**src/rtl/parity_tx_ctrl.sv**
```systemverilog
// parity_tx_ctrl: framed LSB-first serial transmitter with an appended parity bit.
// Ports: clk, rst_n, s_data/s_valid/s_ready (word in), ser_data/ser_en/ser_last,
// busy, frame_done. Optional macro PARITY_TX_STOP_EN adds a trailing stop bit.
module parity_tx_ctrl #(
    parameter int unsigned DATA_WIDTH      = 8,
    parameter int unsigned BIT_PERIOD      = 1,
    parameter logic        EVEN_PARITY_BIT = 1'b0
) (
    input  logic                  clk,
    input  logic                  rst_n,
    input  logic [DATA_WIDTH-1:0] s_data,
    input  logic                  s_valid,
    output logic                  s_ready,
    output logic                  ser_data,
    output logic                  ser_en,
    output logic                  ser_last,
    output logic                  busy,
    output logic                  frame_done
);

    localparam int unsigned CW = (BIT_PERIOD > 1) ? $clog2(BIT_PERIOD) : 1;
    localparam int unsigned IW = $clog2(DATA_WIDTH + 1);
    localparam logic [CW-1:0] CNT_LAST = CW'(BIT_PERIOD - 1);
    localparam logic [IW-1:0] IDX_LAST = IW'(DATA_WIDTH - 1);

`ifdef PARITY_TX_STOP_EN
    typedef enum logic [1:0] {IDLE, DATA, PARITY, STOP} state_t;
`else
    typedef enum logic [1:0] {IDLE, DATA, PARITY} state_t;
`endif

    state_t                state_q, state_d;
    logic [DATA_WIDTH-1:0] shreg_q, shreg_d;
    logic                  acc_q, acc_d;
    logic [IW-1:0]         idx_q, idx_d;
    logic [CW-1:0]         cnt_q, cnt_d;
    logic                  period_end;

    logic s_ready_q, s_ready_d;
    logic ser_data_q, ser_data_d;
    logic ser_en_q, ser_en_d;
    logic ser_last_q, ser_last_d;
    logic busy_q, busy_d;
    logic frame_done_q, frame_done_d;

    assign period_end = (cnt_q == CNT_LAST);

    always_comb begin
        state_d      = state_q;
        shreg_d      = shreg_q;
        acc_d        = acc_q;
        idx_d        = idx_q;
        cnt_d        = cnt_q;
        frame_done_d = 1'b0;
        case (state_q)
            IDLE: begin
                if (s_valid && s_ready_q) begin
                    shreg_d = s_data;
                    acc_d   = EVEN_PARITY_BIT;
                    idx_d   = '0;
                    cnt_d   = '0;
                    state_d = DATA;
                end
            end
            DATA: begin
                if (period_end) begin
                    acc_d   = acc_q ^ shreg_q[0];
                    shreg_d = shreg_q >> 1;
                    idx_d   = idx_q + IW'(1);
                    cnt_d   = '0;
                    if (idx_q == IDX_LAST) begin
                        state_d = PARITY;
                    end
                end else begin
                    cnt_d = cnt_q + CW'(1);
                end
            end
            PARITY: begin
                if (period_end) begin
                    cnt_d = '0;
`ifdef PARITY_TX_STOP_EN
                    state_d = STOP;
`else
                    state_d      = IDLE;
                    frame_done_d = 1'b1;
`endif
                end else begin
                    cnt_d = cnt_q + CW'(1);
                end
            end
`ifdef PARITY_TX_STOP_EN
            STOP: begin
                if (period_end) begin
                    cnt_d        = '0;
                    state_d      = IDLE;
                    frame_done_d = 1'b1;
                end else begin
                    cnt_d = cnt_q + CW'(1);
                end
            end
`endif
            default: state_d = IDLE;
        endcase
    end

    // Outputs are registered, so they are decoded from the next-state values.
    always_comb begin
        ser_data_d = 1'b0;
        case (state_d)
            DATA:    ser_data_d = shreg_d[0];
            PARITY:  ser_data_d = acc_d;
`ifdef PARITY_TX_STOP_EN
            STOP:    ser_data_d = 1'b1;
`endif
            default: ser_data_d = 1'b0;
        endcase
        ser_en_d  = (state_d != IDLE) && (cnt_d == '0);
        busy_d    = (state_d != IDLE);
        s_ready_d = (state_d == IDLE);
`ifdef PARITY_TX_STOP_EN
        ser_last_d = (state_d == STOP);
`else
        ser_last_d = (state_d == PARITY);
`endif
    end

    always_ff @(posedge clk or negedge rst_n) begin
        if (!rst_n) begin
            state_q      <= IDLE;
            shreg_q      <= '0;
            acc_q        <= 1'b0;
            idx_q        <= '0;
            cnt_q        <= '0;
            s_ready_q    <= 1'b1;
            ser_data_q   <= 1'b0;
            ser_en_q     <= 1'b0;
            ser_last_q   <= 1'b0;
            busy_q       <= 1'b0;
            frame_done_q <= 1'b0;
        end else begin
            state_q      <= state_d;
            shreg_q      <= shreg_d;
            acc_q        <= acc_d;
            idx_q        <= idx_d;
            cnt_q        <= cnt_d;
            s_ready_q    <= s_ready_d;
            ser_data_q   <= ser_data_d;
            ser_en_q     <= ser_en_d;
            ser_last_q   <= ser_last_d;
            busy_q       <= busy_d;
            frame_done_q <= frame_done_d;
        end
    end

    assign s_ready    = s_ready_q;
    assign ser_data   = ser_data_q;
    assign ser_en     = ser_en_q;
    assign ser_last   = ser_last_q;
    assign busy       = busy_q;
    assign frame_done = frame_done_q;

endmodule

```
**config.mk**
```make
export PLATFORM = ihp-sg13g2
export DESIGN_NAME = parity_tx_ctrl
export DESIGN_NICKNAME = d
export VERILOG_FILES = /design/src/rtl/parity_tx_ctrl.sv
export SDC_FILE = /design/constraint.sdc
export NUM_CORES = 1
export LEC_CHECK = 0
export ABC_AREA = 1
export BUFFER_PORTS_ARGS = -buffer_cell sg13g2_buf_2
export CORE_MARGIN = 20
export CORE_UTILIZATION = 40
export DETAILED_ROUTE_END_ITERATION = 8
export PLACE_DENSITY = 0.74
export SYNTH_ARGS = -nofsm -noshare
export SYNTH_HDL_FRONTEND = slang
export SYNTH_SLANG_ARGS = --single-unit
```
**constraint.sdc**
```tcl
create_clock -name clk -period 0.9 [get_ports clk]
set_input_delay 0.135 -clock clk [delete_from_list [all_inputs] [get_ports clk]]
set_output_delay 0.135 -clock clk [all_outputs]
set_load 0.02 [all_outputs]
```
* Word level (Yosys, flattened, before mapping) *
Index checks and enable logic that the tools add are counted.

storage, ports and cells
  bits in read-only memories = 0
  register bits after elaboration = 22
  latch bits = 0
  word-level logic and storage cells = 51
  output and inout bits = 6
  bits in writable memories = 0
  memories = 0

cells by class
  div/mod/pow operators = 0
  $add $sub $neg = 2
  bitwise gates (word level) = 2
  $lt $le $gt $ge = 0
  mux-type cells = 20
  shifts and indexed selects = 0
  $mul = 0
  reductions and logical operators = 8
  equality and inequality tests = 7

operators by type and width
  cell                                                             count
  8-bit 2-to-1 mux                                                 2
  8-bit case mux with 2 select lines                               1
  2-bit 2-to-1 mux                                                 4
  4-bit 2-to-1 mux                                                 2
  4-bit case mux with 2 select lines                               1
  1-bit 2-to-1 mux                                                 6
  1-bit case mux with 2 select lines                               3
  2-bit case mux with 3 select lines                               1
  4-bit by 1-bit adder with 4-bit output, second input constant    1
  2-bit by 1-bit == test with 1-bit output, second input constant  2
  2-bit == test, second input constant                             2
  4-bit by 3-bit == test with 1-bit output, second input constant  1
  2-bit zero test                                                  2
  2-bit inequality test, second input constant                     2
  2-bit nonzero test                                               2
  3-bit AND reduction                                              1
  1-bit logical AND                                                2
  2-bit OR reduction                                               1
  1-bit adder, second input constant                               1
  1-bit NOT                                                        1
  1-bit XOR                                                        1

* Depth between registers and ports, before layout *
Gate-level depths: netlist of the first run.

  word-level depth = 6
  depth in mapped cells = 8

* Worst setup path after synthesis of the first run *
OpenSTA, ideal clock, no wires.

  kind = register -> register
  start point = register, netlist name ser_last
  end point = register idx_q[1]
  stages on the path, launching flop included = 8
  slack = -0.062 ns
  path buffers = 0
  period minus slack after synthesis = 0.962 ns
  data arrival time = 0.844 ns
  required time = 0.782 ns
  path through = dfrbpq_1 -> nor3_2 -> inv_4 -> nand2_2 -> inv_4 -> nor2_2 -> nor2_1 -> nor2_2

RTL lines
  element                 line  RTL
  end signal: assignment  144   idx_q <= idx_d;
  end: declaration        35    logic [IW-1:0] idx_q, idx_d;

* Worst setup path in the final report of the first run *
  start point = register state_q[0]
  end point = register ser_data_q (netlist: ser_data)

on the way
  word-level cells in the longest chain between the ends = 5
  elaborated cells on any way between the ends = 13
  classes of those cells = 4 x eq/ne; 8 x mux; 1 x reduce/logical

ends and longest elaborated chain
  element                                                                    line  RTL
  start: declaration                                                         32    state_t state_q, state_d;
  start signal: assignment                                                   141   state_q <= state_d;
  2-bit 2-to-1 mux                                                           71    if (idx_q == IDX_LAST) begin
  2-bit 2-to-1 mux                                                           66    if (period_end) begin
  2-bit case mux with 3 select lines                                         55    case (state_q)
  2-bit == test or 2-bit by 1-bit == test with 1-bit output (tied branches)  109   case (state_d)
  1-bit case mux with 2 select lines *                                       109
  net ser_data_d                                                             40    logic ser_data_q, ser_data_d;
  end signal: assignment                                                     147   ser_data_q <= ser_data_d;
  end: declaration                                                           40

Mark *: on every way through the listed nets, which the timed path passes. The rest lies on a longest branch.
A chain may end at the register's enable or synchronous reset.

==> out/qor.yml, run 1 <==
numCtsBuffers: 5
placed_area_um2: 1840
gp_congestion: 0.512
peakVddDrop_mv: 8.87
cts_tree: "built"
fill_cells: 239
drt-total-wl_um: 2820
grt_use_total_pct: 3.71
utilization_pct: 51.5
crit_start: "state_q[0]$_DFF_PN0_"
clockRootBuffer: "buf_2"
drt_iter0_drc: 43
min_path_type: "input port to register"
r2r-start: "state_q[0]$_DFF_PN0_"
start_util_pct: 42.1
hold_start: "s_data[7]"
critPathKind: "register to register"
crit_required_ns: 0.98
syn_to_final_growth_pct: 22.2
power.density_nw_per_um2: 1540
regToRegEndpoint: "ser_data$_DFF_PN0_"
clk_latency_ns: 0.20
cp_slowest_cell: "dfrbpq_2"
ys_seq_area_share_pct: 60.7
synth_fp_nets: 106
worst-r2r-setup-slack_ns: 0.02
portBuffers: 16
via_per_inst: 5.38
multi_input_area_um2: 548
htree_levels: 2
p_leak_nw: 124
nets: 142
timing.final.ws_setup_ns: 0.0184
antenna_left: 0
nWellTaps: 0
grt_max_degree: 9
cp_max_fo: 5
cts.clk_slew.worst_paths_ns: 0.07
regArea_um2: 983
grt_pass1_wl_um: 4310
drive_gt1_share_pct: 34.4
maxSlewViolCount: 0
synth.most_common_cell: "dfrbpq_1"
grt_overflow: 0
synth_warnings: 1
synth_top_area_share_pct: 60.7
min_period_ns: 0.882
cp_common_cell: "nand2_1"
hold_ws_ns: 0.0895
die_h_um: 104
dpl.cell_count: 120
wl_per_cell_um: 21.5
whs_endpoint: "shreg_q[7]$_DFFE_PN0P_"
worst_slew_pin_slew_ns: 0.140
synthTopCellsByCount: "dfrbpq_1 (20), nand2_1 (16), inv_1 (13)"
antenna_found_initial: 0
max_cap_violations: 0
crit_path_cell_trace: "inv_4, nor3_2, buf_8, nand2_1, a21oi_2, nand3_1, nand2_1"
synth-seq-cells: 20
ios: 17
crit_arrival_ns: 0.96
metal3_wirelength_um: 1240
fanout_violations: 0
syn_avg_cell_area_um2: 17.0
setup_violations: 0
netlist_area_um2: 1610
min_delay_path_depth: 3
wl_metal2_um: 1540
dieArea_um2: 10700
synth_ff_type: "dfrbpq_1"
r2r_cells: 7
fin_area_um2: 1970
hold_viol: 0
cts.path.max_buffers: 2
skew_ns: 0.0144
status: "complete, no violations"
diodes: 0
synth_top_cell_by_area: "dfrbpq_1"
clock.fmax_mhz: 1130
post-route-drc-count: 0
rsz0062_at_grt: "true"
die_x_um: 104
ys_types: 20
end_kind: "register"
dpl.hpwl_um: 2040
synth.top_cells.by_area: "dfrbpq_1 (61%), nand2_1 (7.2%), o21ai_1 (5.1%)"
num_vias: 705
dpl_worst_slack_ns: -0.0116
design.core.area_um2: 3830
cts_sinks: 20
final_cells: 131
cp-start-kind: "register"
route.metal4.wl_um: 36
relSlewSlack_pct: 94.4
num_rows: 16
period_share_pct: 98.0
grt_pass1_vias: 737
first_pass_iters: 4
cts_hold_buf: 0
max_stage_delay_ns: 0.21
syn_inst: 95
-- metrics by stage --
| step | setup TNS, ns | power (W) |
|---|---|---|
| 6_report | 0 | 0.00303 |
| 5_1_grt | -0.115 | 0.00320 |
| 4_1_cts | 0 | 0.00292 |
| 3_5_place_dp | -0.0354 | 0.00261 |
| 3_3_place_gp | 0 | 0.00257 |
| 2_1_floorplan | -0.0153 | 0.00233 |
-- cell type report --
type / count / area share [%]
clock buffers: 7 / 3.03
inverters: 16 / 5.33
multi-input cells: 58 / 27.8
flip-flops and latches: 20 / 49.8
repair buffers: 30 / 14.1
-- kinds of logic after synthesis --
logic type      after synthesis  synth area share [%]
compound gates               19                  11.9
simple gates                 39                  20.6
buf+inv                      17                  6.85
flops                        20                  60.7
-- power by group --
part,total (W),switching [W],internal (W)
Clock,0.000325,0.000189,0.000135
Combinational,0.000950,0.000543,0.000407
Sequential,0.00176,0.000106,0.00165
-- state kept, by name, indices dropped and copies added, names as in the netlist --
register    flops
shreg_q         8
s_ready         1
ser_data        1
ser_last        1
acc_q           1
idx_q           4
state_q         1
frame_done      1
busy            1
cnt_q           1
-- how the worst max path moves through the flow --
stage                                   endpoint  slack [ns]  depth (start not counted)
after floorplan             idx_q[1]$_DFFE_PN0P_       -0.02                          8
after detailed placement  shreg_q[3]$_DFFE_PN0P_       -0.01                          5
final                         ser_data$_DFF_PN0_        0.02                          7
after global placement    shreg_q[2]$_DFFE_PN0P_        0.02                          5
after global routing          ser_data$_DFF_PN0_       -0.05                          6
after CTS                     ser_data$_DFF_PN0_        0.01                          6
-- layer usage --
metal   vias up  track usage [%]  part of all wire [%]
Metal1      394                -                     -
Metal2      299             9.34                    55
Metal3       12             5.95                    44
Metal4        0                0                   1.3
Metal5        -                0                     0
-- repair_timing --
item / in CTS / in global routing
pin swaps: 1 / 4
hold endpoints to repair: 0 / 0
endpoints found under the setup margin: 7 / 11
resized for setup: 1 / 8
setup buffers: 0 / 4
-- placed cells by master, fill, tap and decap left out, types with 5 or more instances in the layout --
master,n
buf_2,25
dfrbpq_1,18
nand2_1,14
inv_1,12
buf_1,10
o21ai_1,9
nor2_2,6
a22oi_1,6
nand3_1,5
-- worst max-delay path, delay by kind of cell, from the launching register on --
| kind | cells | cell delay, ns |
|---|---|---|
| AOI/OAI and AO/OA | 1 | 0.08 |
| and+or+nand+nor | 4 | 0.32 |
| DFF | 1 | 0.21 |
| buffers and inverters | 2 | 0.15 |
(Power assumes the default switching activity.)
==> run 2, diff against run 1 <==
RECOVER_POWER = 50   (was unset)
==> out/qor.yml, run 2 (synthesized netlist as in run 1, its figures left out) <==
nWellTaps: 0  # unchanged
maxSlewViolCount: 0  # unchanged
regMostFlops: "shreg_q"  # unchanged
worst_slew_pin_slew_ns: 0.226  # was 0.140 ns
relSlewSlack_pct: 91.0  # was 94.4%
drt-total-wl_um: 2820  # about the same
drt_iter0_drc: 62  # was 43
clockRootBuffer: "buf_2"  # unchanged
status: "complete, no violations"  # unchanged
post-route-drc-count: 0  # unchanged
num_rows: 16  # unchanged
critPathKind: "register to register"  # unchanged
cp_max_fo: 5  # unchanged
dieArea_um2: 10700  # unchanged
cts_sinks: 20  # unchanged
htree_levels: 2  # unchanged
syn_to_final_growth_pct: 21.9  # was 22.2%
hold_ws_ns: 0.0930  # was 0.0895 ns
cts_hold_buf: 0  # unchanged
wl_per_cell_um: 21.5  # about the same
hold_viol: 0  # unchanged
numCtsBuffers: 5  # unchanged
num_vias: 711  # was 705
start_util_pct: 42.1  # unchanged
cts.clk_slew.worst_paths_ns: 0.07  # about the same
grt_pass1_vias: 737  # unchanged
placed_area_um2: 1840  # unchanged
cp_common_cell: "nand2_1"  # unchanged
nets: 142  # unchanged
crit_path_cell_trace: "inv_4, nor3_2, buf_8, nand2_1, a21oi_2, nand3_1, nand2_1"  # unchanged
clock.fmax_mhz: 1130  # about the same
grt_max_degree: 9  # unchanged
gp_congestion: 0.512  # unchanged
cp-start-kind: "register"  # unchanged
utilization_pct: 51.4  # was 51.5%
min_period_ns: 0.882  # about the same
end_kind: "register"  # unchanged
grt_overflow: 0  # unchanged
setup_violations: 0  # unchanged
peakVddDrop_mv: 11.1  # was 8.87 mV
crit_required_ns: 0.97  # was 0.98 ns
first_pass_iters: 4  # unchanged
largest_register_ffs: 8  # unchanged
rsz0062_at_grt: "true"  # unchanged
max_stage_delay_ns: 0.21  # about the same
cts.path.max_buffers: 2  # unchanged
cts_tree: "built"  # unchanged
antenna_found_initial: 0  # unchanged
fanout_violations: 0  # unchanged
p_leak_nw: 125  # was 124 nW
power.density_nw_per_um2: 1540  # about the same
clk_latency_ns: 0.20  # about the same
reg.largest.list: "shreg_q x8, idx_q x4"  # unchanged
period_share_pct: 98.1  # was 98.0%
via_per_inst: 5.43  # was 5.38
final_common_cell: "buf_2"  # unchanged
ios: 17  # unchanged
mostFrequentLayoutCells: "buf_2 (22), dfrbpq_1 (18), nand2_1 (14), buf_1 (13), inv_1 (12)"  # was buf_2 (25), dfrbpq_1 (18), nand2_1 (14), inv_1 (12), buf_1 (10)
antenna_left: 0  # unchanged
dpl.hpwl_um: 2040  # unchanged
max_cap_violations: 0  # unchanged
cp_slowest_cell: "dfrbpq_2"  # unchanged
die_h_um: 104  # unchanged
design.core.area_um2: 3830  # unchanged
portBuffers: 16  # unchanged
grt_use_total_pct: 3.71  # unchanged
skew_ns: 0.0123  # was 0.0144 ns
crit_arrival_ns: 0.96  # about the same
die_x_um: 104  # unchanged
min_path_type: "input port to register"  # unchanged
diodes: 0  # unchanged
grt_pass1_wl_um: 4310  # unchanged
drive_gt1_share_pct: 32.1  # was 34.4%
fin_area_um2: 1970  # about the same
-- run 2: changes by cell type in the layout (fill, tap and decap cells not counted) --
cell / before / now
buf_1: 10 / 13
buf_2: 25 / 22
-- run 2: worst paths after layout --
kind	startpoint	endpoint	slack (ns)	cells past startpoint
worst max-delay path	state_q[0]$_DFF_PN0_	ser_data$_DFF_PN0_	0.02	7
min in group asynchronous	rst_n	idx_q[1]$_DFFE_PN0P_	0.21	1
worst min register to register	state_q[0]$_DFF_PN0_	frame_done$_DFF_PN0_	0.29	1
worst max register to register	state_q[0]$_DFF_PN0_	ser_data$_DFF_PN0_	0.02	7
worst min-delay path	s_data[7]	shreg_q[7]$_DFFE_PN0P_	0.09	3
max in group asynchronous	rst_n	frame_done$_DFF_PN0_	0.38	2
-- run 2: cell type report --
cell class | instances | area [µm²]
sequential | 20 | 983
multi-input combinational | 58 | 548
timing repair buffer | 30 | 272
fill | 236 | 1860
inverter | 16 | 105
clock buffer | 7 | 59.9
-- run 2: what timing repair did --
item | in CTS | in global routing
setup buffers | 0 | 4
resized for setup | 1 | 8
pin swaps | 1 | 4
endpoints found under the setup margin | 7 | 11
-- run 2: metrics by stage --
step                TNS (ns)  std cells  total power, W  worst slack [ns]
floorplan            -0.0153         95         0.00233           -0.0153
global placement           0        120         0.00257            0.0152
detailed placement   -0.0354        120         0.00261           -0.0116
CTS                        0        127         0.00292            0.0114
global route          -0.115        131         0.00319           -0.0494
finish                     0        131         0.00303            0.0175
-- run 2: per-layer routing --
layer / GRT usage [%] / share of wire (%) / wire length [µm] / vias up
Metal5: 0 / 0 / 0 / -
Metal4: 0 / 1.3 / 36 / 0
Metal3: 5.95 / 44 / 1230 / 12
Metal2: 9.34 / 55 / 1550 / 306
Metal1: - / - / - / 393
-- run 2: worst max-delay path: cells and delay by family (launching register included) --
family / cells / cell delay [ns]
simple gates: 4 / 0.32
flops: 1 / 0.21
buf+inv: 2 / 0.15
compound gates: 1 / 0.08
-- run 2: power by group --
group	total, W	internal, W	switching, W
sequential	0.00176	0.00165	0.000107
clock	0.000322	0.000135	0.000187
combinational	0.000949	0.000406	0.000543
==> run 3, diff against run 2 <==
clock period = 0.8 ns   (was 0.9 ns; I/O delays follow)
==> out/qor.yml, run 3 (synthesized netlist as in run 1, its figures left out) <==
crit_arrival_ns: 0.94  # was 0.96 ns
critPathKind: "register to register"  # unchanged
numCtsBuffers: 5  # unchanged
post-route-drc-count: 0  # unchanged
r2r-start: "state_q[0]$_DFF_PN0_"  # unchanged
period_share_pct: 108  # was 98.1%
antenna_left: 0  # unchanged
fin_area_um2: 2120  # was 1970 µm²
regMostFlops: "shreg_q"  # unchanged
die_x_um: 104  # unchanged
peakVddDrop_mv: 15.4  # was 11.1 mV
clk_latency_ns: 0.19  # was 0.20 ns
cts_tree: "built"  # unchanged
cts_sinks: 20  # unchanged
num_rows: 16  # unchanged
hold_viol: 0  # unchanged
mostFrequentLayoutCells: "buf_2 (23), buf_1 (23), dfrbpq_1 (17), nand2_1 (15), inv_1 (13)"  # was buf_2 (22), dfrbpq_1 (18), nand2_1 (14), buf_1 (13), inv_1 (12)
diodes: 0  # unchanged
status: "finished, violations left"  # was complete, no violations
ios: 17  # unchanged
crit_required_ns: 0.88  # was 0.97 ns
dpl.cell_count: 134  # was 120
whs_endpoint: "shreg_q[7]$_DFFE_PN0P_"  # unchanged
cts.path.max_buffers: 2  # unchanged
first_pass_iters: 4  # unchanged
grt_pass1_vias: 760  # was 737
wl_per_cell_um: 19.8  # was 21.5 µm
gp_congestion: 0.516  # was 0.512
skew_ns: 0.00907  # was 0.0123 ns
grt_max_degree: 9  # unchanged
setup_violations: 17  # was 0
dieArea_um2: 10700  # unchanged
placed_area_um2: 1960  # was 1840 µm²
grt_use_total_pct: 4.11  # was 3.71%
clockRootBuffer: "buf_2"  # unchanged
r2r_cells: 9  # was 7
relSlewSlack_pct: 90.5  # was 91.0%
die_h_um: 104  # unchanged
max_cap_violations: 0  # unchanged
drive_gt1_share_pct: 31.7  # was 32.1%
p_leak_nw: 117  # was 125 nW
dpl_worst_slack_ns: -0.125  # was -0.0116 ns
via_per_inst: 5.19  # was 5.43
largest_register_ffs: 8  # unchanged
cp_max_fo: 6  # was 5
cp-start-kind: "register"  # unchanged
min_delay_path_depth: 3  # unchanged
grt_overflow: 0  # unchanged
syn_to_final_growth_pct: 31.3  # was 21.9%
hold_start: "s_data[7]"  # unchanged
worst-r2r-setup-slack_ns: -0.06  # was 0.02 ns
clock.fmax_mhz: 1160  # was 1130 MHz
antenna_found_initial: 0  # unchanged
htree_levels: 2  # unchanged
worst_slew_pin_slew_ns: 0.239  # was 0.226 ns
drt-total-wl_um: 2870  # was 2820 µm
start_util_pct: 42.1  # unchanged
failed_checks: "setup timing"
regToRegEndpoint: "ser_data$_DFF_PN0_"  # unchanged
reg.largest.list: "shreg_q x8, idx_q x4"  # unchanged
end_kind: "register"  # unchanged
maxSlewViolCount: 0  # unchanged
power.density_nw_per_um2: 1710  # was 1540 nW/µm²
grt_pass1_wl_um: 4620  # was 4310 µm
timing.final.ws_setup_ns: -0.0632  # was 0.0175 ns
cts.clk_slew.worst_paths_ns: 0.06  # was 0.07 ns
portBuffers: 16  # unchanged
final_cells: 145  # was 131
dpl.hpwl_um: 2210  # was 2040 µm
min_period_ns: 0.863  # was 0.882 ns
min_path_type: "input port to register"  # unchanged
design.core.area_um2: 3830  # unchanged
drt_iter0_drc: 45  # was 62
nWellTaps: 0  # unchanged
num_vias: 753  # was 711
rsz0062_at_grt: "true"  # unchanged
fanout_violations: 0  # unchanged
nets: 156  # was 142
==> run 3: cell types whose count changed in the layout (fill, tap and decap cells not counted), sizes merged <==
cell	previous run	this run
buf	37	51
==> run 3: worst max-delay path, stage by stage, from the launching register on <==
cell and delay, ns:
dfrbpq_2 0.21, inv_4 0.04, nor3_2 0.09, buf_8 0.11, inv_4 0.03, buf_1 0.06
nand3_1 0.05, nand2_1 0.08, nand2_1 0.05, nand2_1 0.05
==> run 3: repair_timing <==
item / in CTS / in global routing
setup endpoints to repair: 16 / 17
setup buffers: 2 / 2
pin swaps: 5 / 7
resized for setup: 7 / 7
hold buffers: 0 / 0
==> run 3: through the flow <==
stage	hold WS (ns)	TNS [ns]	total power, W	utilization [%]
after floorplan	0.217	-0.598	0.00263	-
after global placement	0.279	-0.815	0.00304	51.0
after detailed placement	0.284	-1.25	0.00309	51.0
after CTS	0.0882	-0.555	0.00355	54.1
after global routing	0.0933	-1.49	0.00383	55.4
final	0.103	-0.453	0.00363	55.4
==> run 3: final cells by class <==
class / count / area (µm²)
fillers: 226 / 1710
flip-flops and latches: 20 / 985
multi-input cells: 58 / 548
repair buffers: 44 / 425
inverters: 16 / 103
clock buffers: 7 / 59.9
==> run 3: how the worst max path moves through the flow <==
stage | endpoint | slack [ns] | from
final | ser_data$_DFF_PN0_ | -0.06 | state_q[0]$_DFF_PN0_
after global routing | ser_data$_DFF_PN0_ | -0.14 | state_q[0]$_DFF_PN0_
after CTS | idx_q[1]$_DFFE_PN0P_ | -0.07 | state_q[0]$_DFF_PN0_
after detailed placement | shreg_q[4]$_DFFE_PN0P_ | -0.12 | state_q[0]$_DFF_PN0_
after global placement | ser_data$_DFF_PN0_ | -0.09 | state_q[0]$_DFF_PN0_
after floorplan | idx_q[1]$_DFFE_PN0P_ | -0.11 | state_q[0]$_DFF_PN0_
==> run 3: power breakdown <==
part	switching, W	internal, W	total, W
clock network	0.000206	0.000152	0.000358
logic	0.000652	0.000636	0.00129
registers	0.000121	0.00186	0.00198
==> run 3: per-layer routing <==
| metal | part of all wire, % | vias to the layer above | global-route usage, % | wire (µm) |
|---|---|---|---|---|
| Metal5 | 0 | - | 0 | 0 |
| Metal4 | 2.7 | 0 | 0 | 78 |
| Metal3 | 46 | 12 | 6.66 | 1320 |
| Metal2 | 51 | 320 | 10.3 | 1480 |
| Metal1 | - | 421 | - | - |
